[src/rtl/rca64_op_sequencer.sv]
// Purpose : registers operand pairs onto an external 64-bit ripple-carry adder, waits for the
//           carry chain to settle, then captures sum/carry/overflow and a running accumulator.
// Latency : result captured SETTLE_CYCLES edges after accept; out_valid high the cycle after.
// Backpres: one operation in flight; in_ready low from accept until the result is taken via out_ready.
//
// Ports:
//   clk, rst                    rising-edge clock, synchronous active-high reset
//   in_valid/in_ready           operand handshake; in_a, in_b, in_cin, in_acc (acc as operand A)
//   acc_clr                     single-cycle pulse, reloads accumulator with ACC_RST
//   add_a/add_b/add_cin         registered drive into the adder
//   add_sum/add_cout            adder outputs, sampled at the capture edge
//   out_valid/out_ready         result handshake; out_sum, out_cout, out_ovf (signed overflow)
//   acc                         accumulator value
// Optional: define RCA64_SEQ_SUB_EN to add port in_sub (1 = compute A - B as A + ~B + 1).
module rca64_op_sequencer #(
  parameter int unsigned SETTLE_CYCLES = 2,
  parameter logic [63:0] ACC_RST       = 64'h0
) (
  input  logic        clk,
  input  logic        rst,
  input  logic        in_valid,
  output logic        in_ready,
  input  logic [63:0] in_a,
  input  logic [63:0] in_b,
  input  logic        in_cin,
  input  logic        in_acc,
  input  logic        acc_clr,
`ifdef RCA64_SEQ_SUB_EN
  input  logic        in_sub,
`endif
  output logic [63:0] add_a,
  output logic [63:0] add_b,
  output logic        add_cin,
  input  logic [63:0] add_sum,
  input  logic        add_cout,
  output logic        out_valid,
  input  logic        out_ready,
  output logic [63:0] out_sum,
  output logic        out_cout,
  output logic        out_ovf,
  output logic [63:0] acc
);

  typedef enum logic [1:0] {
    IDLE   = 2'd0,
    SETTLE = 2'd1,
    HOLD   = 2'd2
  } state_t;

  localparam logic [3:0] CNT_LOAD = 4'(SETTLE_CYCLES - 1);

  state_t      r_state;
  state_t      w_state_nxt;
  logic [3:0]  r_cnt;
  logic [63:0] r_add_a;
  logic [63:0] r_add_b;
  logic        r_add_cin;
  logic [63:0] r_out_sum;
  logic        r_out_cout;
  logic        r_out_ovf;
  logic [63:0] r_acc;

  logic        w_in_ready;
  logic        w_out_valid;
  logic        w_accept;
  logic        w_capture;
  logic [63:0] w_op_a;
  logic [63:0] w_op_b;
  logic        w_op_cin;

  // Operand selection at the accept edge; acc here is the pre-clear value.
  always_comb begin
    w_op_a   = in_acc ? r_acc : in_a;
`ifdef RCA64_SEQ_SUB_EN
    w_op_b   = in_sub ? ~in_b : in_b;
    w_op_cin = in_sub ? 1'b1 : in_cin;
`else
    w_op_b   = in_b;
    w_op_cin = in_cin;
`endif
  end

  assign w_accept  = in_valid && w_in_ready;
  assign w_capture = (r_state == SETTLE) && (r_cnt == 4'd0);

  // Next-state and handshake outputs.
  always_comb begin
    w_state_nxt = r_state;
    w_in_ready  = 1'b0;
    w_out_valid = 1'b0;
    case (r_state)
      IDLE: begin
        w_in_ready = 1'b1;
        if (in_valid) w_state_nxt = SETTLE;
      end
      SETTLE: begin
        if (r_cnt == 4'd0) w_state_nxt = HOLD;
      end
      HOLD: begin
        w_out_valid = 1'b1;
        if (out_ready) w_state_nxt = IDLE;
      end
      default: w_state_nxt = IDLE;
    endcase
  end

  always_ff @(posedge clk) begin
    if (rst) r_state <= IDLE;
    else     r_state <= w_state_nxt;
  end

  always_ff @(posedge clk) begin
    if (rst) begin
      r_cnt      <= 4'd0;
      r_add_a    <= 64'h0;
      r_add_b    <= 64'h0;
      r_add_cin  <= 1'b0;
      r_out_sum  <= 64'h0;
      r_out_cout <= 1'b0;
      r_out_ovf  <= 1'b0;
      r_acc      <= ACC_RST;
    end else begin
      if (w_accept) begin
        r_add_a   <= w_op_a;
        r_add_b   <= w_op_b;
        r_add_cin <= w_op_cin;
        r_cnt     <= CNT_LOAD;
      end else if (r_state == SETTLE && r_cnt != 4'd0) begin
        r_cnt <= r_cnt - 4'd1;
      end
      if (w_capture) begin
        r_out_sum  <= add_sum;
        r_out_cout <= add_cout;
        // Overflow judged against the registered operands, so it also holds for A + ~B + 1.
        r_out_ovf  <= (r_add_a[63] == r_add_b[63]) && (add_sum[63] != r_add_a[63]);
      end
      // A clear on the capture edge wins over the new result.
      if (acc_clr)        r_acc <= ACC_RST;
      else if (w_capture) r_acc <= add_sum;
    end
  end

  assign in_ready  = w_in_ready;
  assign out_valid = w_out_valid;
  assign add_a     = r_add_a;
  assign add_b     = r_add_b;
  assign add_cin   = r_add_cin;
  assign out_sum   = r_out_sum;
  assign out_cout  = r_out_cout;
  assign out_ovf   = r_out_ovf;
  assign acc       = r_acc;

endmodule

[config.mk]
export PLATFORM = ihp-sg13g2
export DESIGN_NAME = rca64_op_sequencer
export DESIGN_NICKNAME = d
export VERILOG_FILES = /design/src/rtl/rca64_op_sequencer.sv
export SDC_FILE = /design/constraint.sdc
export NUM_CORES = 1
export LEC_CHECK = 0
export BUFFER_PORTS_ARGS = -buffer_cell sg13g2_buf_2
export CAP_MARGIN = 20
export CORE_AREA = 20 20 219 222
export DETAILED_ROUTE_END_ITERATION = 8
export DIE_AREA = 0 0 239 242
export PLACE_DENSITY = 0.85
export SYNTH_ARGS = -nofsm -noshare
export SYNTH_HDL_FRONTEND = slang
export SYNTH_SLANG_ARGS = --single-unit
[constraint.sdc]
create_clock -name clk -period 1.9 [get_ports clk]
set_input_delay 0.38 -clock clk [delete_from_list [all_inputs] [get_ports clk]]
set_output_delay 0.38 -clock clk [all_outputs]
set_load 0.005 [all_outputs]
==> results.py, run 1 <==
metrics = {
    "run_status": {
        "outcome": "complete, no violations",
    },
    "global_route": {
        "first_global_vias": 10890,
        "track_usage_pct": 12.72,
        "grt_overflow": 0,
        "antenna_found_initial": 0,
        "grt_pass1_wl_um": 84440,
        "grt_max_degree": 9,
    },
    "timing": {
        "min_period_ns": 1.404,
        "clock_skew_ns": 0.005863,
        "drv_fanout": 0,
        "drv_slew": 0,
        "hold_viol_final": 0,
        "final-setup-viol-count": 0,
        "relSlewSlack_pct": 89.77,
        "rsz0062_at_grt": "false",
        "max_freq_ghz": 0.7122,
        "setup-tns-final_ns": 0,
        "worstMarginPinSlew_ns": 0.2564,
        "fin_ws_ns": 0.4959,
        "fin_crit_sh_pct": 73.90,
    },
    "logic_synthesis": {
        "synthesis.area_um2": 21350,
        "synth_comb_area_leader": "simple AND/OR/NAND/NOR gates",
        "synth.distinct_cells": 23,
        "synth_xor_area_share_pct": 0,
        "synth_compound_area_share_pct": 8.525,
        "synth_seq_area_share_pct": 60.82,
        "muxShareOfSynthArea_pct": 5.525,
        "ys_ff_latch": 265,
        "yosysWarnings": 1,
        "avgSynthCellArea_um2": 18.31,
        "synth-simple-area-share_pct": 19.92,
        "syn_inst": 1166,
    },
    "cts": {
        "cts.clk_slew.worst_paths_ns": 0.03,
        "htreeDepth": 3,
        "clk_latency_ns": 0.30,
        "ctsResizeCount": 0,
        "cts.sinks": 265,
        "cts_root_buffer": "buf_8",
        "cts_buffers": 43,
        "cts_tree": "built",
        "postCtsSetupBuffers": 0,
        "postCtsHoldBufs": 0,
        "cts.path.max_buffers": 3,
    },
    "power_and_ir_drop": {
        "power.share.clock_pct": 35.0,
        "p_int_uw": 12080,
        "p_seq_share_pct": 55.7,
        "power.density_nw_per_um2": 497.3,
        "ir_worst_vdd_mv": 20.83,
        "p_leak_uw": 0.8137,
        "swShare_pct": 17.64,
        "p_comb_share_pct": 9.3,
        "switchingPower_uw": 2588,
    },
    "detailed_routing": {
        "drtAntennaViolNets": 0,
        "drc": 0,
        "wl_um": 57300,
        "firstDrtPassIters": 5,
        "vias": 10700,
        "wl_per_cell_um": 28.78,
        "viasPerCell": 5.375,
        "drt_iter0_drc": 737,
    },
    "setup_path": {
        "crit_start": "r_cnt[1]",
        "crit_arrival_ns": 1.57,
        "reg2reg_from": "r_cnt[1]",
        "worst_ep_required_time_ns": 2.07,
        "cp-end-kind": "flip-flop",
        "path_class": "flip-flop to flip-flop",
        "cp_max_fo": 8,
        "start_kind": "flip-flop",
    },
    "job": {
        "maxCapViolations": 0,
    },
    "finish": {
        "multi_input_area_um2": 7250,
        "regArea_um2": 12980,
        "drive_gt1_share_pct": 28.33,
        "antenna_cells": 0,
        "fin_nets": 2185,
        "layout_commonest_cell": "buf_2",
        "synthToLayoutAreaGrowth_pct": 38.21,
        "fin_util_pct": 75.53,
        "final_cell_mix": "buf_2 (471), nand2_1 (288), dfrbpq_1 (265), tiehi (265), a21oi_1 (199)",
        "fillers": 1636,
    },
    "place": {
        "portBuffers": 460,
        "preCtsSetupSlack_ns": 0.4572,
        "hpwl_um": 46460,
        "gp_congestion": 0.6223,
    },
    "die": {
        "die_y_um": 242,
        "fp.coreArea_um2": 39060,
        "ioPinCount": 461,
        "tap_cells": 0,
        "initial_core_util_pct": 54.65,
        "die_area_um2": 57840,
        "rows": 52,
        "die_x_um": 239,
    },
    "min_path": {
        "hp-class": "input port to flip-flop",
        "hold_path_startpoint": "in_b[49]",
    },
}
critical path, stage by stage, from the launching register on:
cell and delay (ns):
dfrbpq_1 0.20, or3_1 0.15, or3_1 0.21, buf_1 0.20, buf_4 0.16, buf_1 0.16, nand2_1 0.10, a21oi_1 0.09
flip-flops by register name, indices dropped and copies added (netlist names):
signal,count
acc,64
add_a,64
add_b,64
add_cin,1
out_cout,1
out_ovf,1
out_sum,64
r_cnt,4
r_state,2
synth_stat cells, drive strengths merged:
cell type,count,area [um2]
a21oi,199,1805
a221oi,1,14.52
and2,1,9.072
buf,91,1101
dfrbpq,265,12980
inv,1,5.443
mux2,65,1179
nand2,326,2504
nand2b,4,36.29
nand3b,1,12.70
nor2,134,972.5
nor2b,2,18.14
nor3,69,633.2
nor4,2,21.77
or2,2,18.14
or3,2,25.40
tiehi,1,7.258
per-layer routing:
metal / wire (um) / GRT usage (%) / vias up / part of all wire (%)
Metal4: 2559 / 0.5983 / 2 / 4.5
Metal3: 23730 / 18.68 / 322 / 41
Metal1: - / - / 5438 / -
Metal5: 8 / 0 / - / 0.014
Metal2: 31010 / 33.41 / 4940 / 54
metrics by stage:
step / total power (uW) / area [um2] / hold slack (ns) / cells
3_5_place_dp: 9551 / 27420 / 0.2897 / 1940
4_1_cts: 14690 / 29500 / 0.2226 / 1991
2_1_floorplan: 8929 / 23260 / 0.2813 / 1430
6_report: 14670 / 29500 / 0.2540 / 1991
3_3_place_gp: 9503 / 27420 / 0.2845 / 1940
5_1_grt: 15050 / 29500 / 0.2174 / 1991
logic make-up after synthesis:
family,Yosys count
buf+inv,92
other cells,1
mux,65
simple gates,543
flops,265
compound gates,200
final timing paths:
kind | cells past startpoint | endpoint | slack (ns)
max | 7 | out_sum[30] | 0.50
min | 3 | add_b[49] | 0.25
max reg2reg | 7 | out_sum[30] | 0.50
min reg2reg | 2 | out_sum[22] | 0.29
power groups by stage:
stage	Sequential (uW)	Combinational, uW	Clock [uW]
4_1_cts	8170	1350	5170
3_3_place_gp	8210	1290	0
2_1_floorplan	8190	736	0
6_report	8170	1360	5140
3_5_place_dp	8220	1330	0
5_1_grt	8190	1500	5360
area by class of cell:
type                            instances  share of cell area, %
Tie cell                              265                  6.519
Sequential cell                       265                  44.00
Clock buffer                           50                  7.023
Multi-Input combinational cell        808                  24.58
Inverter                                1                0.01845
Timing Repair Buffer                  601                  17.84
Clock inverter                          1                0.01845
No activity file was read; power rests on OpenSTA's default activity.
==> run 2, diff against run 1 <==
--- a/config.mk
+++ b/config.mk
@@ -7,10 +7,10 @@
 export LEC_CHECK = 0
 export BUFFER_PORTS_ARGS = -buffer_cell sg13g2_buf_2
 export CAP_MARGIN = 20
-export CORE_AREA = 20 20 219 222
+export CORE_AREA = 20 20 237 240
 export DETAILED_ROUTE_END_ITERATION = 8
-export DIE_AREA = 0 0 239 242
-export PLACE_DENSITY = 0.85
+export DIE_AREA = 0 0 257 260
+export PLACE_DENSITY = 0.76
 export SYNTH_ARGS = -nofsm -noshare
 export SYNTH_HDL_FRONTEND = slang
 export SYNTH_SLANG_ARGS = --single-unit
==> constraint.sdc (replaced) <==
create_clock -name clk -period 1.1 [get_ports clk]
set_input_delay 0.22 -clock clk [delete_from_list [all_inputs] [get_ports clk]]
set_output_delay 0.22 -clock clk [all_outputs]
set_load 0.005 [all_outputs]
==> run 2 against run 1 <==
Compared with the run above:
- flip-flop and latch count unchanged
- global-route usage decreased by 1.8 points
- wire length increased by 0.79%
- count of clock-buffer cells in the layout unchanged
- hold slack got worse by 0.17 ns
- clock power increased by 74%
- setup slack got worse by 0.48 ns
- die area increased by 16%
- via count decreased by 1.9%
- core utilization decreased by 10 points
- critical endpoint is now out_sum[56]
- largest cell class unchanged
==> results.py, run 2 (synthesized netlist as in run 1, its figures left out) <==
metrics = {
    "timing": {
        "rsz0062_at_grt": "true",
        "min_period_ns": 1.085,
        "relSlewSlack_pct": 91.87,
        "final-setup-viol-count": 0,
        "drv_slew": 0,
        "drv_fanout": 0,
        "fin_crit_sh_pct": 98.64,
        "setup-tns-final_ns": 0,
        "hold_viol_final": 0,
        "clock_skew_ns": 0.008547,
        "fin_ws_ns": 0.01491,
        "timing.hold.ws_ns": 0.08599,
        "worstMarginPinSlew_ns": 0.2040,
        "max_freq_ghz": 0.9216,
    },
    "finish": {
        "layout_commonest_cell": "buf_2",
        "antenna_cells": 0,
        "fin_util_pct": 65.47,
        "fillers": 2258,
        "final_cell_mix": "buf_2 (501), nand2_1 (279), tiehi (265)",
        "fin_nets": 2214,
        "synthToLayoutAreaGrowth_pct": 43.05,
        "drive_gt1_share_pct": 32.87,
    },
    "die": {
        "ioPinCount": 461,
        "fp.coreArea_um2": 46640,
        "rows": 57,
        "initial_core_util_pct": 45.77,
        "die_y_um": 260,
        "die_area_um2": 66820,
        "tap_cells": 0,
        "die_x_um": 257,
    },
    "setup_path": {
        "start_kind": "flip-flop",
        "path_class": "flip-flop to flip-flop",
        "cp_max_fo": 8,
        "worst_ep_required_time_ns": 1.27,
        "cp-end-kind": "flip-flop",
        "crit_arrival_ns": 1.26,
    },
    "power_and_ir_drop": {
        "p_leak_uw": 1.230,
        "power.density_nw_per_um2": 841.1,
        "ir_worst_vdd_mv": 18.04,
    },
    "cts": {
        "cts_root_buffer": "buf_8",
        "postCtsHoldBufs": 0,
        "cts_buffers": 43,
        "cts_tree": "built",
        "clk_latency_ns": 0.31,
        "htreeDepth": 3,
        "cts.path.max_buffers": 3,
        "cts.clk_slew.worst_paths_ns": 0.03,
        "cts.sinks": 265,
    },
    "detailed_routing": {
        "wl_per_cell_um": 28.59,
        "viasPerCell": 5.196,
        "drc": 0,
        "vias": 10500,
        "wl_um": 57750,
        "drtAntennaViolNets": 0,
        "firstDrtPassIters": 4,
        "drt_iter0_drc": 586,
    },
    "global_route": {
        "grt_overflow": 0,
        "grt_max_degree": 9,
        "first_global_vias": 10900,
        "track_usage_pct": 10.96,
        "grt_pass1_wl_um": 83690,
        "antenna_found_initial": 0,
    },
    "place": {
        "hpwl_um": 47530,
        "preCtsSetupSlack_ns": -0.01027,
        "gp_congestion": 0.5894,
        "portBuffers": 460,
    },
    "run_status": {
        "outcome": "complete, no violations",
    },
    "min_path": {
        "hp-class": "input port to flip-flop",
    },
    "job": {
        "maxCapViolations": 0,
    },
}
run 2: area by class of cell:
class                           count  area [um2]  share of cell area [%]
Tie cell                          265        1923                   6.298
Multi-Input combinational cell    808        7325                   23.99
Sequential cell                   265       12990                   42.53
Inverter                            1       5.443                 0.01783
Timing Repair Buffer              630        6220                   20.37
Clock inverter                      1       5.443                 0.01783
Clock buffer                       50        2072                   6.785
run 2: report_power, final:
part           internal, uW  switching (uW)
Sequential            13900             232
Clock                  5990            2930
Combinational          1280            1380
run 2: metal layers:
layer | vias to the layer above | routed length (um) | track usage, %
Metal1 | 5504 | - | -
Metal2 | 4794 | 30810 | 27.55
Metal3 | 198 | 25360 | 17.14
Metal4 | 0 | 1587 | 0.1345
Metal5 | - | 0 | 0
run 2: through the flow:
| stage | power, uW | cell area [um2] | cells |
|---|---|---|---|
| global placement | 16660 | 28130 | 1964 |
| floorplan | 15420 | 23260 | 1430 |
| detailed placement | 16730 | 28130 | 1964 |
| global route | 26390 | 30540 | 2020 |
| CTS | 25660 | 30240 | 2015 |
| finish | 25690 | 30540 | 2020 |
run 2: final timing paths:
check / startpoint / end / slack (ns) / depth (start not counted)
hold reg to reg: add_b[3] / add_b[3] / 0.30 / 2
setup / recovery: r_cnt[3] / out_sum[56] / 0.01 / 7
setup reg to reg: r_cnt[3] / out_sum[56] / 0.01 / 7
hold / removal: in_b[37] / add_b[37] / 0.09 / 3
run 2: timing repair:
action | 4_1_cts | 5_1_grt
setup buffers | 0 | 5
setup endpoints to repair | 25 | 117
pin swaps | 0 | 1
resized for setup | 8 | 43
run 2: critical path: stages (launching register included):
cell and delay [ns]:
dfrbpq_1 0.17, or3_1 0.18, or3_1 0.17, buf_8 0.10
buf_4 0.10, buf_1 0.09, nand2_1 0.06, a21oi_1 0.07
==> run 3, diff against run 2 <==
--- a/config.mk
+++ b/config.mk
@@ -7,9 +7,9 @@
 export LEC_CHECK = 0
 export BUFFER_PORTS_ARGS = -buffer_cell sg13g2_buf_2
 export CAP_MARGIN = 20
-export CORE_AREA = 20 20 237 240
+export CORE_AREA = 20 20 326 177
 export DETAILED_ROUTE_END_ITERATION = 8
-export DIE_AREA = 0 0 257 260
+export DIE_AREA = 0 0 346 197
 export PLACE_DENSITY = 0.76
 export SYNTH_ARGS = -nofsm -noshare
 export SYNTH_HDL_FRONTEND = slang
==> run 3 against run 2 <==
Compared with the run above:
- the flow now finishes with violations (negative setup slack)
- critical path depth shrank 1
- flip-flop and latch count did not move
- combinational power is 2% higher
- total power grew 3.0%
- sequential share of layout area down 0.54 points
- register-to-register slack got worse by 0.04 ns
- count of clock-buffer cells in the layout stayed put
- core utilization is 1.4 points higher
- wire length increased by 0.70%
- non-clock buffer count increased by 2
- critical path type unchanged
- largest power group unchanged
==> results.py, run 3 (synthesized netlist as in run 1, its figures left out) <==
metrics = {
    "finish": {
        "drive_gt1_share_pct": 33.09,
        "fillers": 2252,
        "synthToLayoutAreaGrowth_pct": 44.89,
        "regArea_um2": 12990,
        "multi_input_area_um2": 7415,
        "antenna_cells": 0,
        "instances_no_fill": 2022,
        "layout_commonest_cell": "buf_2",
        "fin_util_pct": 66.90,
        "final_cell_mix": "buf_2 (483), nand2_1 (274), tiehi (265)",
        "fin_nets": 2216,
        "final_area_um2": 30930,
    },
    "detailed_routing": {
        "firstDrtPassIters": 5,
        "viasPerCell": 5.291,
        "drtAntennaViolNets": 0,
        "drc": 0,
        "wl_per_cell_um": 28.76,
        "drt_iter0_drc": 605,
        "wl_um": 58150,
        "vias": 10700,
    },
    "setup_path": {
        "critPathMaxStageDelay_ns": 0.27,
        "crit_arrival_ns": 1.26,
        "path_class": "flip-flop to flip-flop",
        "cp-end-kind": "flip-flop",
        "crit_path_top_delay_cell": "or3_2",
        "crit_top_cell": "buf_4",
        "path_cells": "or3_1 -> or3_2 -> buf_4 -> buf_4 -> nand2_1 -> a21oi_1",
        "worst_ep_required_time_ns": 1.24,
        "cp_max_fo": 8,
        "start_kind": "flip-flop",
    },
    "run_status": {
        "violations": "negative setup slack",
        "outcome": "finished with violations",
    },
    "global_route": {
        "first_global_vias": 10580,
        "track_usage_pct": 10.64,
        "grt_max_degree": 9,
        "antenna_found_initial": 0,
        "grt_pass1_wl_um": 83180,
        "grt_overflow": 0,
    },
    "cts": {
        "cts_tree": "built",
        "cts.path.max_buffers": 3,
        "cts.clk_slew.worst_paths_ns": 0.03,
        "cts.sinks": 265,
        "clk_latency_ns": 0.26,
        "postCtsHoldBufs": 0,
        "cts_root_buffer": "buf_16",
        "cts_buffers": 43,
        "htreeDepth": 3,
    },
    "power_and_ir_drop": {
        "p_seq_share_pct": 53.3,
        "swShare_pct": 17.62,
        "power.share.clock_pct": 36.4,
        "p_leak_uw": 1.180,
        "switchingPower_uw": 4663,
        "ir_worst_vdd_mv": 35.58,
        "power.density_nw_per_um2": 855.4,
        "p_comb_share_pct": 10.3,
        "p_int_uw": 21790,
        "power_uw": 26460,
    },
    "job": {
        "maxCapViolations": 0,
    },
    "place": {
        "portBuffers": 460,
        "hpwl_um": 47530,
        "dp.cells": 1957,
        "gp_congestion": 0.5772,
        "place_area_um2": 28070,
    },
    "die": {
        "die_area_um2": 68160,
        "die_y_um": 197,
        "fp.coreArea_um2": 46230,
        "initial_core_util_pct": 46.17,
        "ioPinCount": 461,
        "die_x_um": 346,
        "rows": 40,
        "tap_cells": 0,
    },
    "timing": {
        "final-setup-viol-count": 4,
        "relSlewSlack_pct": 92.32,
        "min_period_ns": 1.122,
        "fin_ws_ns": -0.02216,
        "setup-tns-final_ns": -0.04259,
        "fin_crit_sh_pct": 102.0,
        "max_freq_ghz": 0.8911,
        "rsz0062_at_grt": "true",
        "drv_slew": 0,
        "drv_fanout": 0,
        "worstMarginPinSlew_ns": 0.1926,
        "clock_skew_ns": 0.004775,
        "hold_viol_final": 0,
    },
    "min_path": {
        "hp-class": "input port to flip-flop",
    },
}
[run 3: changes by cell type in the layout (fill, tap and decap cells not counted), sizes merged]
cell	delta
buf	+2
[run 3: worst paths after layout]
check	from	end	slack (ns)	depth (start not counted)
worst max-delay path	r_cnt[2]	out_sum[62]	-0.02	6
worst min-delay path	in_b[55]	add_b[55]	0.13	3
worst max register to register	r_cnt[2]	out_sum[62]	-0.02	6
worst min register to register	add_b[55]	add_b[55]	0.29	2
[run 3: area by class of cell]
cell class / instances / share of cell area (%)
Sequential cell: 265 / 41.99
Timing Repair Buffer: 632 / 20.45
Clock inverter: 1 / 0.01760
Clock buffer: 50 / 7.333
Multi-Input combinational cell: 808 / 23.98
Tie cell: 265 / 6.218
Inverter: 1 / 0.01760
[run 3: layer usage]
| layer | wire length [um] | track usage, % |
|---|---|---|
| Metal5 | 0 | 0 |
| Metal4 | 2259 | 0.4022 |
| Metal3 | 19100 | 12.87 |
| Metal2 | 36800 | 31.49 |
[run 3: repair_timing]
action / CTS / global route
gates resized for setup: 13 / 70
setup endpoints to repair: 30 / 196
setup buffers: 2 / 12
pin swaps: 2 / 8
[run 3: critical path: cells and delay by family (launching register included)]
kind | cells | cell delay [ns]
AND/OR/NAND/NOR | 3 | 0.52
buffers and inverters | 2 | 0.22
flip-flops | 1 | 0.18
AO/OA/AOI/OAI | 1 | 0.08
[run 3: per-stage QoR]
step	hold slack [ns]	worst slack, ns
final	0.1283	-0.02216
after global routing	0.09498	-0.06110
after CTS	0.08987	-0.01884
after detailed placement	0.2864	-0.06965
after global placement	0.2841	-0.02205
after floorplan	0.2813	0.09501
[run 3: power by group through the flow]
stage          Clock, uW  Combinational, uW  Sequential [uW]
2_1_floorplan          0               1270            14200
3_3_place_gp           0               2480            14200
3_5_place_dp           0               2520            14200
4_1_cts             9700               2560            14100
5_1_grt            10100               2970            14100
6_report            9640               2710            14100
